===== config.mk =====
export PLATFORM = asap7
export DESIGN_NAME = npc_ctrl_flat
export DESIGN_NICKNAME = d
export VERILOG_FILES = /design/src/rtl/npc_ctrl_pkg.sv /design/src/rtl/npc_ctrl_if.sv /design/src/rtl/npc_ctrl_arb.sv /design/src/rtl/npc_ctrl.sv /design/src/flat_wrapper.sv
export SDC_FILE = /design/constraint.sdc
export NUM_CORES = 1
export LEC_CHECK = 0
export BUFFER_PORTS_ARGS = -buffer_cell BUFx4_ASAP7_75t_R
export CAP_MARGIN = 40
export CORE_MARGIN = 0.75
export CORE_UTILIZATION = 47
export CORNER = BC
export DETAILED_ROUTE_END_ITERATION = 8
export MAX_ROUTING_LAYER = M5
export PLACE_DENSITY = 0.72
export SYNTH_ARGS = -nofsm -noshare
export SYNTH_HDL_FRONTEND = slang
export SYNTH_SLANG_ARGS = --single-unit

===== constraint.sdc =====
# times in ps, capacitances in fF
create_clock -name clk -period 450 [get_ports clk]
set_clock_uncertainty 20 [all_clocks]
set_input_delay 67.5 -clock clk [delete_from_list [all_inputs] [get_ports clk]]
set_output_delay 67.5 -clock clk [all_outputs]
set_load 1 [all_outputs]

===== src/rtl/npc_ctrl_pkg.sv =====
`default_nettype none
// ============================================================================
// Module      : npc_ctrl_pkg
// Description : Shared types and constants for the next-PC controller:
//               IFU select codes, controller state encoding, redirect ranks.
// Revision    : 1.0 - initial release
// ============================================================================
package npc_ctrl_pkg;

    // Select codes understood by the ifu next-PC mux
    typedef enum logic [1:0] {
        IFU_SEL_NORM       = 2'd0,
        IFU_SEL_RELATIVE   = 2'd1,
        IFU_SEL_IRRELATIVE = 2'd2,
        IFU_SEL_REGISTER   = 2'd3
    } ifu_sel_e;

    // Controller states
    typedef enum logic [1:0] {
        NPC_ST_BOOT  = 2'd0,
        NPC_ST_RUN   = 2'd1,
        NPC_ST_HOLD  = 2'd2,
        NPC_ST_FLUSH = 2'd3
    } npc_state_e;

    // Redirect ranks, higher value wins
    localparam logic [2:0] NPC_PRIO_NORM = 3'd0;
    localparam logic [2:0] NPC_PRIO_BR   = 3'd1;
    localparam logic [2:0] NPC_PRIO_J    = 3'd2;
    localparam logic [2:0] NPC_PRIO_JR   = 3'd3;
    localparam logic [2:0] NPC_PRIO_EXC  = 3'd4;

    // Rank of a buffered redirect. Exceptions are never buffered, so a
    // REGISTER select held in the pending slot is always a jr.
    function automatic logic [2:0] sel_rank(input ifu_sel_e sel);
        case (sel)
            IFU_SEL_RELATIVE:   sel_rank = NPC_PRIO_BR;
            IFU_SEL_IRRELATIVE: sel_rank = NPC_PRIO_J;
            IFU_SEL_REGISTER:   sel_rank = NPC_PRIO_JR;
            default:            sel_rank = NPC_PRIO_NORM;
        endcase
    endfunction

endpackage
`default_nettype wire


===== src/rtl/npc_ctrl_if.sv =====
`default_nettype none
// ============================================================================
// Module      : npc_ctrl_if
// Description : Redirect request / next-PC bundle between hazard+decode
//               logic (master) and the next-PC controller (slave).
// Revision    : 1.0 - initial release
// ============================================================================
interface npc_ctrl_if;
    import npc_ctrl_pkg::*;

    logic        stall;
    logic        br_take;
    logic        j_req;
    logic        jr_req;
    logic [31:0] jr_addr;
    logic        exc_req;
    ifu_sel_e    npc_sel;
    logic [31:0] npc;
    logic        pc_en;
    logic        flush;

    modport master (
        output stall, br_take, j_req, jr_req, jr_addr, exc_req,
        input  npc_sel, npc, pc_en, flush
    );

    modport slave (
        input  stall, br_take, j_req, jr_req, jr_addr, exc_req,
        output npc_sel, npc, pc_en, flush
    );

endinterface
`default_nettype wire


===== src/rtl/npc_ctrl_arb.sv =====
`default_nettype none
// ============================================================================
// Module      : npc_ctrl_arb
// Description : Combinational priority pick between the buffered redirect
//               and this cycle's requests. A new request replaces the
//               pending one only when strictly higher ranked.
// Revision    : 1.0 - initial release
// ============================================================================
module npc_ctrl_arb
    import npc_ctrl_pkg::*;
#(
    parameter logic [31:0] EXC_VECTOR = 32'h0000_4180
) (
    input  wire logic        i_pend_vld,
    input  wire ifu_sel_e    i_pend_sel,
    input  wire logic [31:0] i_pend_npc,
    input  wire logic        i_exc_req,
    input  wire logic        i_jr_req,
    input  wire logic [31:0] i_jr_addr,
    input  wire logic        i_j_req,
    input  wire logic        i_br_take,
    output ifu_sel_e         o_sel,
    output logic [31:0]      o_npc,
    output logic [2:0]       o_rank
);

    ifu_sel_e    w_new_sel;
    logic [31:0] w_new_npc;
    logic [2:0]  w_new_rank;
    logic [2:0]  w_pend_rank;

    // Fixed-priority pick among this cycle's requests
    always_comb begin
        w_new_sel  = IFU_SEL_NORM;
        w_new_npc  = 32'd0;
        w_new_rank = NPC_PRIO_NORM;
        if (i_exc_req) begin
            w_new_sel  = IFU_SEL_REGISTER;
            w_new_npc  = EXC_VECTOR;
            w_new_rank = NPC_PRIO_EXC;
        end else if (i_jr_req) begin
            w_new_sel  = IFU_SEL_REGISTER;
            w_new_npc  = i_jr_addr;
            w_new_rank = NPC_PRIO_JR;
        end else if (i_j_req) begin
            w_new_sel  = IFU_SEL_IRRELATIVE;
            w_new_rank = NPC_PRIO_J;
        end else if (i_br_take) begin
            w_new_sel  = IFU_SEL_RELATIVE;
            w_new_rank = NPC_PRIO_BR;
        end
    end

    assign w_pend_rank = i_pend_vld ? sel_rank(i_pend_sel) : NPC_PRIO_NORM;

    // Pending wins ties; new request wins only when strictly higher
    always_comb begin
        o_sel  = IFU_SEL_NORM;
        o_npc  = 32'd0;
        o_rank = NPC_PRIO_NORM;
        if (w_new_rank > w_pend_rank) begin
            o_sel  = w_new_sel;
            o_npc  = w_new_npc;
            o_rank = w_new_rank;
        end else if (i_pend_vld) begin
            o_sel  = i_pend_sel;
            o_npc  = (i_pend_sel == IFU_SEL_REGISTER) ? i_pend_npc : 32'd0;
            o_rank = w_pend_rank;
        end
    end

endmodule
`default_nettype wire


===== src/rtl/npc_ctrl.sv =====
`default_nettype none
// ============================================================================
// Module      : npc_ctrl
// Description : Next-PC controller. Arbitrates branch/jump/jr/exception
//               redirects into npc_sel/npc/pc_en for the ifu, buffers one
//               redirect across stalls, optionally squashes the fetch that
//               follows a redirect.
// Revision    : 1.0 - initial release
// ============================================================================
module npc_ctrl
    import npc_ctrl_pkg::*;
#(
    parameter logic [31:0] EXC_VECTOR = 32'h0000_4180,
    parameter int          DELAY_SLOT = 1
) (
    input  wire logic  clk,
    input  wire logic  reset,
    npc_ctrl_if.slave  bus
);

    localparam logic c_squash = (DELAY_SLOT == 0);

    npc_state_e  r_state;
    logic        r_pend_vld;
    ifu_sel_e    r_pend_sel;
    logic [31:0] r_pend_npc;
    logic        r_flush;

    ifu_sel_e    w_arb_sel;
    logic [31:0] w_arb_npc;
    logic [2:0]  w_arb_rank;
    ifu_sel_e    w_sel;
    logic [31:0] w_npc;
    logic        w_pc_en;
    logic        w_issue;
    logic        w_to_flush;

    npc_ctrl_arb #(
        .EXC_VECTOR (EXC_VECTOR)
    ) u_arb (
        .i_pend_vld (r_pend_vld),
        .i_pend_sel (r_pend_sel),
        .i_pend_npc (r_pend_npc),
        .i_exc_req  (bus.exc_req),
        .i_jr_req   (bus.jr_req),
        .i_jr_addr  (bus.jr_addr),
        .i_j_req    (bus.j_req),
        .i_br_take  (bus.br_take),
        .o_sel      (w_arb_sel),
        .o_npc      (w_arb_npc),
        .o_rank     (w_arb_rank)
    );

    // Output decode: issue the arbitrated redirect when the PC may advance;
    // an exception overrides stall everywhere except BOOT.
    always_comb begin
        w_sel   = IFU_SEL_NORM;
        w_npc   = 32'd0;
        w_pc_en = 1'b0;
        w_issue = 1'b0;
        case (r_state)
            NPC_ST_RUN, NPC_ST_HOLD: begin
                w_issue = bus.exc_req | ~bus.stall;
            end
            NPC_ST_FLUSH: begin
                // Squashed slot: only an exception may redirect
                w_issue = bus.exc_req;
                w_pc_en = ~bus.stall;
            end
            default: ;
        endcase
        if (w_issue) begin
            w_sel   = w_arb_sel;
            w_npc   = w_arb_npc;
            w_pc_en = 1'b1;
        end
    end

    assign w_to_flush = w_issue && (w_arb_sel != IFU_SEL_NORM) && c_squash;

    assign bus.npc_sel = w_sel;
    assign bus.npc     = w_npc;
    assign bus.pc_en   = w_pc_en;
    assign bus.flush   = r_flush;

    // State, pending redirect and flush registers
    always_ff @(posedge clk or negedge reset) begin
        if (!reset) begin
            r_state    <= NPC_ST_BOOT;
            r_pend_vld <= 1'b0;
            r_pend_sel <= IFU_SEL_NORM;
            r_pend_npc <= 32'd0;
            r_flush    <= 1'b0;
        end else begin
            r_flush <= w_to_flush;
            case (r_state)
                NPC_ST_BOOT: begin
                    r_state <= NPC_ST_RUN;
                end
                NPC_ST_RUN, NPC_ST_HOLD: begin
                    if (w_issue) begin
                        r_pend_vld <= 1'b0;
                        r_pend_sel <= IFU_SEL_NORM;
                        r_pend_npc <= 32'd0;
                        r_state    <= w_to_flush ? NPC_ST_FLUSH : NPC_ST_RUN;
                    end else if (w_arb_rank != NPC_PRIO_NORM) begin
                        r_pend_vld <= 1'b1;
                        r_pend_sel <= w_arb_sel;
                        r_pend_npc <= w_arb_npc;
                        r_state    <= NPC_ST_HOLD;
                    end
                end
                NPC_ST_FLUSH: begin
                    r_state <= w_to_flush ? NPC_ST_FLUSH : NPC_ST_RUN;
                end
                default: begin
                    r_state <= NPC_ST_BOOT;
                end
            endcase
        end
    end

endmodule
`default_nettype wire


===== src/flat_wrapper.sv =====
// flat-port wrapper written by rule: the top's interface ports become plain ports
module npc_ctrl_flat import npc_ctrl_pkg::*;
#(
    parameter logic [31:0] EXC_VECTOR = 32'h0000_4180,
    parameter int          DELAY_SLOT = 1
)
  (clk, reset, bus_stall, bus_br_take, bus_j_req, bus_jr_req, bus_jr_addr, bus_exc_req, bus_npc_sel, bus_npc, bus_pc_en, bus_flush);
  npc_ctrl_if bus_i ();
  input  wire logic clk;
  input  wire logic reset;
  input wire logic [$bits(bus_i.stall)-1:0] bus_stall;
  input wire logic [$bits(bus_i.br_take)-1:0] bus_br_take;
  input wire logic [$bits(bus_i.j_req)-1:0] bus_j_req;
  input wire logic [$bits(bus_i.jr_req)-1:0] bus_jr_req;
  input wire logic [$bits(bus_i.jr_addr)-1:0] bus_jr_addr;
  input wire logic [$bits(bus_i.exc_req)-1:0] bus_exc_req;
  output wire logic [$bits(bus_i.npc_sel)-1:0] bus_npc_sel;
  output wire logic [$bits(bus_i.npc)-1:0] bus_npc;
  output wire logic [$bits(bus_i.pc_en)-1:0] bus_pc_en;
  output wire logic [$bits(bus_i.flush)-1:0] bus_flush;
  assign bus_i.stall = bus_stall;
  assign bus_i.br_take = bus_br_take;
  assign bus_i.j_req = bus_j_req;
  assign bus_i.jr_req = bus_jr_req;
  assign bus_i.jr_addr = bus_jr_addr;
  assign bus_i.exc_req = bus_exc_req;
  assign bus_npc_sel = bus_i.npc_sel;
  assign bus_npc = bus_i.npc;
  assign bus_pc_en = bus_i.pc_en;
  assign bus_flush = bus_i.flush;
  npc_ctrl #(.EXC_VECTOR(EXC_VECTOR), .DELAY_SLOT(DELAY_SLOT)) u_core (.clk(clk), .reset(reset), .bus(bus_i));
endmodule

Word level (Yosys, flattened, before mapping):

Cells that the tools add are included.

* register bits: 37
* input port bits: 39
* output and inout bits: 36
* word-level logic and storage cells: 53

* magnitude comparators: 1
* equality and inequality tests: 7
* mux-type cells: 33
* bitwise operators: 2
* reduce and logical (&&, ||, !) cells: 6

Operators by type and width (number)
* two-way mux 32 bit: 8
* two-way mux 2 bit: 12
* two-way mux 3 bit: 4
* == test 2 bit, second input constant: 4
* two-way mux 1 bit: 6
* case mux 2 bit (3 select lines): 1
* == test 2 x 1 -> 1 bit, second input constant: 2
* case mux 2 bit (2 select lines): 1
* OR reduction 2 bit: 2
* greater-than comparator 3 bit: 1
* inequality test 3 x 1 -> 1 bit, second input constant: 1
* nonzero test 3 bit: 1
* zero test 2 bit: 1
* case mux 1 bit (2 select lines): 1
* AND reduction 2 bit: 1
* nonzero test 2 bit: 1
* NOT 1 bit: 1
* OR 1 bit: 1

Depth between registers and ports, before layout:

Gate-level depths: netlist of run 1.

* word-level depth: 10
* mapped depth: 8
* mapped depth without buffers: 5

Modules after synthesis:

From an unflattened synthesis of run 1, not the netlist that was laid out.

* cell total of the unflattened synthesis: 239
* area, all modules: 34.030 um^2

Modules (own cells, without submodules)
* npc_ctrl: instances 1, cells each 172, area each 26.900 um^2, sequential area each 14.026 um^2
* npc_ctrl_arb: instances 1, cells each 67, area each 7.130 um^2, sequential area each 0.000 um^2

Worst setup path before layout of run 1:

No wires, ideal clock.

* path type: input-to-output
* from: input bus_jr_req
* to: output bus_npc[10]
* arrival: 199.1 ps
* required time: 362.5 ps
* path slack: 163.4 ps
* stages: 7
* buffers on the path: 3
* cell sequence: BUFx6f -> OA22x2 -> OR2x2 -> BUFx3 -> BUFx2 -> AO32x1 -> AND2x2

* cells in the longest elaborated chain, start to end: 5
* elaborated cells on any way between the ends: 7
* those cells by class: order compare (1); mux (6)

Ends and longest elaborated chain
* start: declaration: RTL line flat_wrapper.sv:14 `input wire logic [$bits(bus_i.jr_req)-1:0] bus_jr_req;`
* two-way mux 2 bit: RTL line npc_ctrl_arb.sv:41 `end else if (i_jr_req) begin`
* two-way mux 3 bit: RTL line npc_ctrl_arb.sv:37 `if (i_exc_req) begin`
* greater-than comparator 3 bit: RTL line npc_ctrl_arb.sv:61 `if (w_new_rank > w_pend_rank) begin`
* two-way mux 32 bit (*): RTL line npc_ctrl_arb.sv:61
* two-way mux 32 bit (*): RTL line npc_ctrl.sv:72 `if (w_issue) begin`
* end: declaration: RTL line flat_wrapper.sv:18 `output wire logic [$bits(bus_i.npc)-1:0] bus_npc;`

Mark *: on every way between the ends. The rest lies on a longest branch, timed or not.

Final worst setup path of run 1:

* from: register u_core.r_pend_vld
* to: output bus_npc[9]

* cells in the longest elaborated chain, start to end: 4
* elaborated cells on any way between the ends: 5
* those cells by class: order compare (1); mux (4)

Ends and longest elaborated chain
* start: declaration: RTL line npc_ctrl.sv:24 `logic r_pend_vld;`
* start signal: assignment: RTL line npc_ctrl.sv:90 `r_pend_vld <= 1'b0;`
* start signal: assignment: RTL line npc_ctrl.sv:102 `r_pend_vld <= 1'b0;`
* start signal: assignment: RTL line npc_ctrl.sv:107 `r_pend_vld <= 1'b1;`
* two-way mux 3 bit: RTL line npc_ctrl_arb.sv:54 `assign w_pend_rank = i_pend_vld ? sel_rank(i_pend_sel) : NPC_PRIO_NORM;`
* greater-than comparator 3 bit: RTL line npc_ctrl_arb.sv:61
* two-way mux 32 bit (*): RTL line npc_ctrl_arb.sv:61
* two-way mux 32 bit (*): RTL line npc_ctrl.sv:72

Marks and branches as above.

==> results of run 1 <==
## how the worst max path moves through the flow
stage | end | slack, ps | depth (start not counted)
floorplan | bus_npc[10] | 163 | 7
detailed placement | bus_npc[17] | 115 | 6
CTS | bus_npc[17] | 70 | 6
global route | bus_npc[17] | 59 | 6
global placement | bus_npc[16] | 115 | 6
finish | bus_npc[9] | 67 | 6
## routing by layer
metal  track usage  vias to the layer above  routed length [µm]
M1               -                     1252                   -
M2           0.223                     1774                 338
M3           0.189                      256                 425
M4          0.0239                       52                  87
M5          0.0234                        0                  34
M6               -                        0                   0
M7               -                        -                   0
## kinds of logic after synthesis
| logic type | count (synthesis) | share of synthesized area |
|---|---|---|
| buffers and inverters | 71 | 0.114 |
| other | 2 | 0.00216 |
| AO/OA/AOI/OAI | 115 | 0.341 |
| AND/OR/NAND/NOR | 88 | 0.193 |
| XOR/XNOR | 1 | 0.00395 |
| flip-flops | 37 | 0.346 |
## synth_stat cells
| cell | instances | share of area |
|---|---|---|
| DFFASRHQNx1 | 37 | 0.35 |
| NOR2x1 | 36 | 0.078 |
| OA21x2 | 36 | 0.091 |
| INVx1 | 35 | 0.038 |
| AND2x2 | 32 | 0.069 |
| AO221x1 | 29 | 0.10 |
| AO32x1 | 29 | 0.083 |
| BUFx2 | 26 | 0.047 |
| AO21x1 | 5 | 0.011 |
| BUFx6f | 5 | 0.018 |
| OR4x1 | 5 | 0.013 |
| AOI21x1 | 4 | 0.011 |
| NAND2x1 | 4 | 0.0086 |
| OAI21x1 | 4 | 0.011 |
| OAI22x1 | 4 | 0.014 |
| OR2x2 | 4 | 0.0086 |
| OR3x1 | 4 | 0.0086 |
| BUFx3 | 3 | 0.0065 |
| AND3x1 | 2 | 0.0043 |
| AO211x2 | 1 | 0.0057 |
| AO21x2 | 1 | 0.0025 |
| BUFx4 | 1 | 0.0025 |
| BUFx4f | 1 | 0.0029 |
| NOR3x1 | 1 | 0.0040 |
| OA211x2 | 1 | 0.0029 |
| OA22x2 | 1 | 0.0036 |
| TIEHIx1 | 1 | 0.0011 |
| TIELOx1 | 1 | 0.0011 |
| XNOR2x2 | 1 | 0.0040 |
## per-stage QoR
| stage | power [mW] | setup slack (ps) | hold WS (ps) | instances | area, µm² |
|---|---|---|---|---|---|
| floorplan | 0.284 | 163 | 16.5 | 350 | 42.2 |
| global placement | 0.309 | 115 | 18.5 | 458 | 48.8 |
| detailed placement | 0.311 | 115 | 17.8 | 459 | 48.9 |
| CTS | 0.376 | 70.0 | 17.3 | 466 | 49.5 |
| global route | 0.389 | 59.2 | 14.1 | 466 | 49.5 |
| finish | 0.377 | 66.8 | 11.6 | 466 | 49.5 |
## layout by cell type (no fill, tap or decap), drive strengths merged
master | Yosys | final
AND3 | 2 | 2
AO21 | 6 | 6
NOR3 | 1 | 1
TIELO | 1 | 1
OR3 | 4 | 4
DFFASRHQN | 37 | 37
AO32 | 29 | 29
AO211 | 1 | 1
OAI22 | 4 | 4
OR4 | 5 | 5
TIEHI | 1 | 37
OAI21 | 4 | 4
OA21 | 36 | 36
XNOR2 | 1 | 1
OA211 | 1 | 1
BUF | 36 | 84
INV | 35 | 35
OR2 | 4 | 4
AND2 | 32 | 32
AO221 | 29 | 29
NAND2 | 4 | 4
OA22 | 1 | 1
AOI21 | 4 | 4
NOR2 | 36 | 36
## worst reg2reg max path: cells and delay by family, from the launching register on
family | cells | stage delay [ps]
compound gates | 4 | 137
buf+inv | 1 | 41
flops | 1 | 64
simple gates | 1 | 31
## power by group
part	switching, mW	leakage, nW	internal, mW
clock network	0.0398	0.413	0.0278
logic	0.0727	19.3	0.0804
registers	0.0226	4.13	0.133
## final cells by class
class | instances | area share
clock buffers | 7 | 0.0124
tie cells | 38 | 0.0336
flip-flops and latches | 37 | 0.283
multi-input cells | 204 | 0.441
well taps | 68 | 0.0400
inverters | 35 | 0.0309
repair buffers | 77 | 0.159
## flip-flops by register name (all words and copies together) (netlist names)
| name | count |
|---|---|
| u_core.r_pend_vld | 1 |
| u_core.r_pend_sel | 2 |
| u_core.r_pend_npc | 32 |
| u_core.r_state | 2 |
==> results by group, run 1 <==
Status
  • Outcome: completed

STA
  • RSZ-0062 raised after global routing: false
  • Setup TNS: 0 ps
  • Fmax: 2610 MHz
  • Least-Margin Pin Slew: 128 ps
  • Fin crit share: 0.852
  • Final setup vio count: 0
  • Fin. Hold Viols: 0
  • Fin. max-slew vios: 0
  • Rel. slew slack: 0.599
  • Clock period minus worst slack: 383 ps

Floorplanning
  • Initial Utilization: 0.479
  • I/O pin cnt: 75
  • Die X: 10.8 µm
  • Cell Rows: 34
  • Die extent in y: 10.8 µm
  • Die ar.: 116 µm²
  • CORE AREA: 84.8 µm²

Clocking
  • Post_cts resized: 0
  • Clock Sinks: 37
  • Maximum clock path buffer count: 2
  • Clk slew on worst S/H paths: 24 ps
  • TritonCTS Buffers: 5
  • Clock Latency Late Sink: 39 ps
  • H-tree Lvls: 2
  • Clock Tree Root: BUFx2
  • CTS tree: built
  • Hold buffers post-CTS: 0
  • Postcts setup bufs: 0

Drt
  • Drt pass-1 iters: 5
  • Total Routed Length: 886 µm
  • Vias per inst: 7.15
  • DR iter-0 viols: 107
  • Via Count: 3334
  • DRC: 0
  • Wire per inst: 1.90 µm
  • Routed Antenna Nets: 0

Critical path
  • CP Launch Type: flip-flop
  • Reg2Reg Depth: 6
  • Worst path required time: 363 ps
  • Reg2Reg Launch Point: u_core.r_pend_sel[1]
  • Worst path max stage delay: 72 ps
  • Setup crit start: u_core.r_pend_vld
  • Worst reg-to-reg setup slack: 145 ps
  • Setup crit end kind: output pin
  • RR Endpoint: u_core.r_state[0]
  • Worst-path cell chain: OR3x1, BUFx3, NOR2x1, AO32x1, AND2x2, BUFx4
  • Crit path arrival time: 296 ps
  • Bufs and invs on worst path: 2
  • Worst path slowest cell: OR3x1
  • Max FO, Critical Path: 15
  • Crit path max-delay family: simple AND/OR/NAND/NOR gates
  • Kind of critical path: reg -> out

Global routing
  • Vias in the first global route: 3085
  • Overflow after GRT: 0
  • First-pass GRT wire length: 1.41 mm
  • Largest net degree at the start of global routing: 38
  • Overall routing resource usage: 0.123

Logic synthesis
  • Synth warn: 1
  • Cell variety after synth: 29
  • Seq/Total Area, Yosys: 0.346
  • Post-Synthesis Cells: 314
  • Mapped Area: 40.6 µm²
  • Syn Area/Cell: 0.129 µm²
  • Seq cells post-synth: 37

Placement
  • Gpl congestion: 0.593
  • PortBufs: 73
  • HPWL after detailed placement: 585 µm

Final layout
  • Core Util, Final: 0.584
  • Synth-to-Final Area Change: 22.0%
  • NumNets Final: 437
  • Share of cells above drive strength 1: 0.405
  • Ant diodes: 0
  • FF/Latch Area: 14.0 µm²
  • Fill cells: 477
  • Multi-input gate area: 21.8 µm²

Power and ir drop
  • Pleak: 23.8 nW
  • Power per cell area: 7610 mW/mm²
  • Worst VDD drop: 2.24 mV

Worst hold path
  • Worst Hold Class: in -> async

Run
  • Max Cap Viol: 0
Power figures use the tool's default switching activity.
==> run 2, diff against run 1 <==
--- a/config.mk
+++ b/config.mk
@@ -7,7 +7,7 @@
 export LEC_CHECK = 0
 export BUFFER_PORTS_ARGS = -buffer_cell BUFx4_ASAP7_75t_R
 export CAP_MARGIN = 40
-export CORE_MARGIN = 0.75
+export CORE_ASPECT_RATIO = 0.8
 export CORE_UTILIZATION = 47
 export CORNER = BC
 export DETAILED_ROUTE_END_ITERATION = 8
==> run 2 against run 1 <==
Against the previous run:
- die area is 9.7% higher
- sequential share of layout area hardly changed
- final cell count is 1.5% lower
- largest power group unchanged
- flip-flop and latch count stayed put
==> results by group, run 2 (synthesis gave the netlist of run 1 again) <==
Final layout
  • Core Util, Final: 0.593
  • NumNets Final: 437
  • Commonest cells after routing, fill and taps aside: BUFx4 (73), DFFASRHQNx1 (37), TIEHIx1 (37)
  • Share of cells above drive strength 1: 0.406
  • Max FFs per register: 32
  • Most common cell after layout, fill and taps aside: BUFx4
  • Biggest register: u_core.r_pend_npc
  • Regs by FF count: u_core.r_pend_npc (32), u_core.r_pend_sel (2), u_core.r_state (2)
  • Multi-input gate area: 21.8 µm²
  • Synth-to-Final Area Change: 22.1%
  • FF/Latch Area: 14.0 µm²
  • Fill cells: 490
  • Ant diodes: 0

Floorplanning
  • I/O pin cnt: 75
  • Initial Utilization: 0.486
  • CORE AREA: 83.5 µm²
  • Die extent in y: 10.3 µm
  • Cell Rows: 30
  • Die X: 12.4 µm
  • Die ar.: 128 µm²

Clocking
  • Maximum clock path buffer count: 2
  • Clk slew on worst S/H paths: 27 ps
  • H-tree Lvls: 2
  • Clock Tree Root: BUFx2
  • CTS tree: built
  • Clock Latency Late Sink: 40 ps
  • TritonCTS Buffers: 5
  • Hold buffers post-CTS: 0
  • Clock Sinks: 37
  • Post_cts resized: 0
  • Postcts setup bufs: 0

Critical path
  • Reg2Reg Launch Point: u_core.r_pend_sel[1]
  • Worst-path cell chain: OR3x1, BUFx3, NOR2x1, AO32x1, AND2x2, BUFx4
  • CP Launch Type: flip-flop
  • Setup crit end: bus_npc[16]
  • Worst path slowest cell: DFFASRHQNx1
  • Worst reg-to-reg setup slack: 157 ps
  • Max FO, Critical Path: 20
  • RR Endpoint: u_core.r_pend_npc[19]
  • Critical Path Stages: 6
  • Kind of critical path: reg -> out
  • Crit path arrival time: 288 ps
  • Reg2Reg Depth: 6
  • Worst path max stage delay: 67 ps
  • Setup crit end kind: output pin
  • Crit path max-delay family: simple AND/OR/NAND/NOR gates
  • Worst path required time: 363 ps
  • Setup crit start: u_core.r_pend_vld
  • Bufs and invs on worst path: 2

Drt
  • Routed M3 length: 438 µm
  • Routed Antenna Nets: 0
  • M4 wire len: 124 µm
  • Wire per inst: 2.07 µm
  • Vias per inst: 7.35
  • Total Routed Length: 950 µm
  • WL M2: 358 µm
  • Via Count: 3375
  • DRC: 0
  • DR iter-0 viols: 167
  • Drt pass-1 iters: 5

STA
  • Fin. max-slew vios: 0
  • RSZ-0062 raised after global routing: false
  • WHS: 11.4 ps
  • Setup TNS: 0 ps
  • Clock period minus worst slack: 375 ps
  • Fin. Hold Viols: 0
  • Final WS setup: 74.9 ps
  • Fin crit share: 0.834
  • Final setup vio count: 0
  • Least-Margin Pin Slew: 130 ps
  • Rel. slew slack: 0.593
  • Fmax: 2670 MHz

Run
  • Max Cap Viol: 0

Power and ir drop
  • Pwr Total: 0.399 mW
  • Switch share: 0.359
  • Clk pwr share: 0.221
  • Pleak: 24.1 nW
  • Sequential share of power: 0.391
  • Logic pwr share: 0.388
  • Power per cell area: 8050 mW/mm²
  • Switching power: 0.143 mW
  • Int Power: 0.256 mW
  • Worst VDD drop: 2.13 mV

Status
  • Outcome: completed

Global routing
  • Largest net degree at the start of global routing: 38
  • Vias in the first global route: 3146
  • Overflow after GRT: 0
  • Overall routing resource usage: 0.116
  • First-pass GRT wire length: 1.51 mm

Placement
  • PortBufs: 73
  • HPWL after detailed placement: 614 µm
  • Pre-CTS worst setup slack: 113 ps
  • Gpl congestion: 0.563

Worst hold path
  • Worst Hold Class: in -> async
run 2: cell types whose count changed in the layout (fill, tap and decap cells not counted):
| cell | previous run | this run |
|---|---|---|
| BUFx12 | 0 | 1 |
| INVx5 | 0 | 1 |
| BUFx2 | 6 | 5 |
run 2: worst min-delay path by stage:
stage                    startpoint                    end  depth (start not counted)
2_1_floorplan  u_core.r_pend_npc[7]   u_core.r_pend_npc[7]                          1
3_3_place_gp   u_core.r_pend_npc[7]   u_core.r_pend_npc[7]                          1
3_5_place_dp   u_core.r_pend_npc[7]   u_core.r_pend_npc[7]                          1
4_1_cts                       reset  u_core.r_pend_npc[11]                          1
5_1_grt                       reset  u_core.r_pend_npc[11]                          1
6_report                      reset  u_core.r_pend_npc[11]                          1
run 2: metal layers:
layer  vias to the layer above  global-route usage  part of all wire
M1                        1253                   -                 -
M2                        1778               0.221              0.38
M3                         299               0.167              0.46
M4                          45              0.0238              0.13
M5                           0              0.0233             0.031
M6                           0                   -                 0
M7                           -                   -                 0
run 2: power by group through the flow:
stage / Sequential, mW / Clock [mW] / Combinational (mW)
after global routing: 0.158 / 0.0917 / 0.161
final: 0.156 / 0.0882 / 0.155
after detailed placement: 0.159 / 0 / 0.153
after floorplan: 0.155 / 0 / 0.130
after CTS: 0.156 / 0.0880 / 0.154
after global placement: 0.158 / 0 / 0.151
run 2: final cells by class:
type / instances / area share
Clock buffer: 7 / 0.0156
Clock inverter: 1 / 0.00206
Inverter: 35 / 0.0309
Multi-Input combinational cell: 204 / 0.441
Sequential cell: 37 / 0.283
Tap cell: 60 / 0.0353
Tie cell: 38 / 0.0335
Timing Repair Buffer: 77 / 0.159
run 2: stage by stage:
step | instance area (µm²) | instances
2_1_floorplan | 42.2 | 350
3_3_place_gp | 48.5 | 450
3_5_place_dp | 48.7 | 451
4_1_cts | 49.5 | 459
5_1_grt | 49.5 | 459
6_report | 49.5 | 459
==> run 3, diff against run 2 <==
==> constraint.sdc (replaced) <==
# times in ps, capacitances in fF
create_clock -name clk -period 370 [get_ports clk]
set_clock_uncertainty 20 [all_clocks]
set_input_delay 55.5 -clock clk [delete_from_list [all_inputs] [get_ports clk]]
set_output_delay 55.5 -clock clk [all_outputs]
set_load 1 [all_outputs]
==> run 3 against run 2 <==
Against the previous run:
- the flow now finishes with violations (negative hold slack)
- clock power is 6.3% lower
- global-route usage is 0.28 points lower
- first-iteration DRC count is 17% lower
- largest cell class unchanged
- largest power group unchanged
==> results by group, run 3 (synthesis gave the netlist of run 1 again) <==
Drt
  • Drt pass-1 iters: 7
  • Routed M3 length: 416 µm
  • Routed Antenna Nets: 0
  • Total Routed Length: 919 µm
  • Wire per inst: 2.00 µm
  • M4 wire len: 102 µm
  • DRC: 0
  • WL M2: 369 µm
  • Top layer in use: M5
  • Via Count: 3332
  • Vias per inst: 7.26
  • DR iter-0 viols: 139

Critical path
  • Worst reg-to-reg setup slack: 70 ps
  • Worst path max stage delay: 65 ps
  • Worst path slowest cell: DFFASRHQNx1
  • Kind of critical path: reg -> out
  • Max FO, Critical Path: 29
  • Crit path arrival time: 279 ps
  • Worst-path cell chain: OA22x2, NOR3x1, AO32x1, AND2x2, BUFx4
  • RR Endpoint: u_core.r_pend_npc[19]
  • CP Launch Type: flip-flop
  • Reg2Reg Depth: 5
  • Reg2Reg Launch Point: u_core.r_state[1]
  • Bufs and invs on worst path: 1
  • Worst path required time: 295 ps
  • Crit path max-delay family: compound AO/OA/AOI/OAI gates
  • Setup crit end kind: output pin

Final layout
  • Biggest register: u_core.r_pend_npc
  • Commonest cells after routing, fill and taps aside: BUFx4 (73), DFFASRHQNx1 (37), TIEHIx1 (37)
  • Share of cells above drive strength 1: 0.406
  • Fin area: 49.3 µm²
  • Most common cell after layout, fill and taps aside: BUFx4
  • Synth-to-Final Area Change: 21.4%
  • Ant diodes: 0
  • NumNets Final: 437
  • Regs by FF count: u_core.r_pend_npc (32), u_core.r_pend_sel (2), u_core.r_state (2)
  • Fin cells: 459
  • Core Util, Final: 0.590
  • Max FFs per register: 32

STA
  • Fin crit share: 0.958
  • Final setup vio count: 0
  • Fin. max-slew vios: 0
  • Fmax: 2820 MHz
  • Least-Margin Pin Slew: 130 ps
  • Rel. slew slack: 0.592
  • Final WS setup: 15.5 ps
  • Setup TNS: 0 ps
  • WHS: -1.11 ps
  • RSZ-0062 raised after global routing: false
  • Clock period minus worst slack: 354 ps
  • Fin. Hold Viols: 2

Clocking
  • Postcts setup bufs: 0
  • Post_cts resized: 0
  • Clock Latency Late Sink: 41 ps
  • Clk slew on worst S/H paths: 29 ps
  • TritonCTS Buffers: 5
  • Hold buffers post-CTS: 0
  • Clock Tree Root: BUFx2
  • CTS tree: built
  • Clock Sinks: 37
  • H-tree Lvls: 2
  • Maximum clock path buffer count: 2

Floorplanning
  • Die ar.: 128 µm²
  • Die X: 12.4 µm
  • Cell Rows: 30
  • Initial Utilization: 0.486
  • Die extent in y: 10.3 µm
  • CORE AREA: 83.5 µm²
  • I/O pin cnt: 75

Status
  • Failing checks: negative hold slack
  • Outcome: finished, violations left

Global routing
  • Overall routing resource usage: 0.113
  • Vias in the first global route: 3140
  • Overflow after GRT: 0
  • First-pass GRT wire length: 1.46 mm
  • Largest net degree at the start of global routing: 38

Placement
  • Gpl congestion: 0.554
  • HPWL after detailed placement: 606 µm
  • Pre-CTS worst setup slack: 56.9 ps
  • Post-Place Cells: 451
  • Post-placement cell area: 48.7 µm²
  • PortBufs: 73

Run
  • Max Cap Viol: 0

Power and ir drop
  • Pleak: 23.9 nW
  • Power per cell area: 9300 mW/mm²
  • Pwr Total: 0.458 mW
  • Worst VDD drop: 2.70 mV

Worst hold path
  • Worst Hold Class: in -> async
-- run 3: final cells by class --
class | instances | area, µm²
fill | 475 | 34.2
multi-input combinational | 204 | 21.8
sequential | 37 | 14.0
timing repair buffer | 77 | 7.86
tap | 60 | 1.75
tie | 38 | 1.66
inverter | 35 | 1.53
clock buffer | 5 | 0.365
clock inverter | 3 | 0.262
-- run 3: worst max path at each step --
| stage | start | endpoint | depth (start not counted) |
|---|---|---|---|
| floorplan | bus_jr_req | bus_npc[10] | 7 |
| global placement | bus_jr_req | bus_npc[21] | 6 |
| detailed placement | bus_jr_req | bus_npc[21] | 6 |
| CTS | u_core.r_pend_vld | bus_npc[21] | 5 |
| global route | u_core.r_pend_vld | bus_npc[30] | 5 |
| finish | u_core.r_pend_vld | bus_npc[30] | 5 |
-- run 3: metal layers --
metal	vias up	GRT usage
M4	43	0.0251
M5	0	0.0240
M6	0	-
M7	-	-
M2	1768	0.218
M1	1253	-
M3	268	0.160
-- run 3: power breakdown --
part	internal [mW]	switching [mW]	leakage (nW)
clock network	0.0242	0.0585	0.413
logic	0.0973	0.0887	19.3
registers	0.162	0.0274	4.13
total	0.284	0.175	23.9
-- run 3: worst reg2reg max path, stage delays in order (launching register included) --
cell and delay, ps:
DFFASRHQNx1 58, XNOR2x2 55, INVx1 25, OA211x2 35, AO21x2 47, OA21x2 56
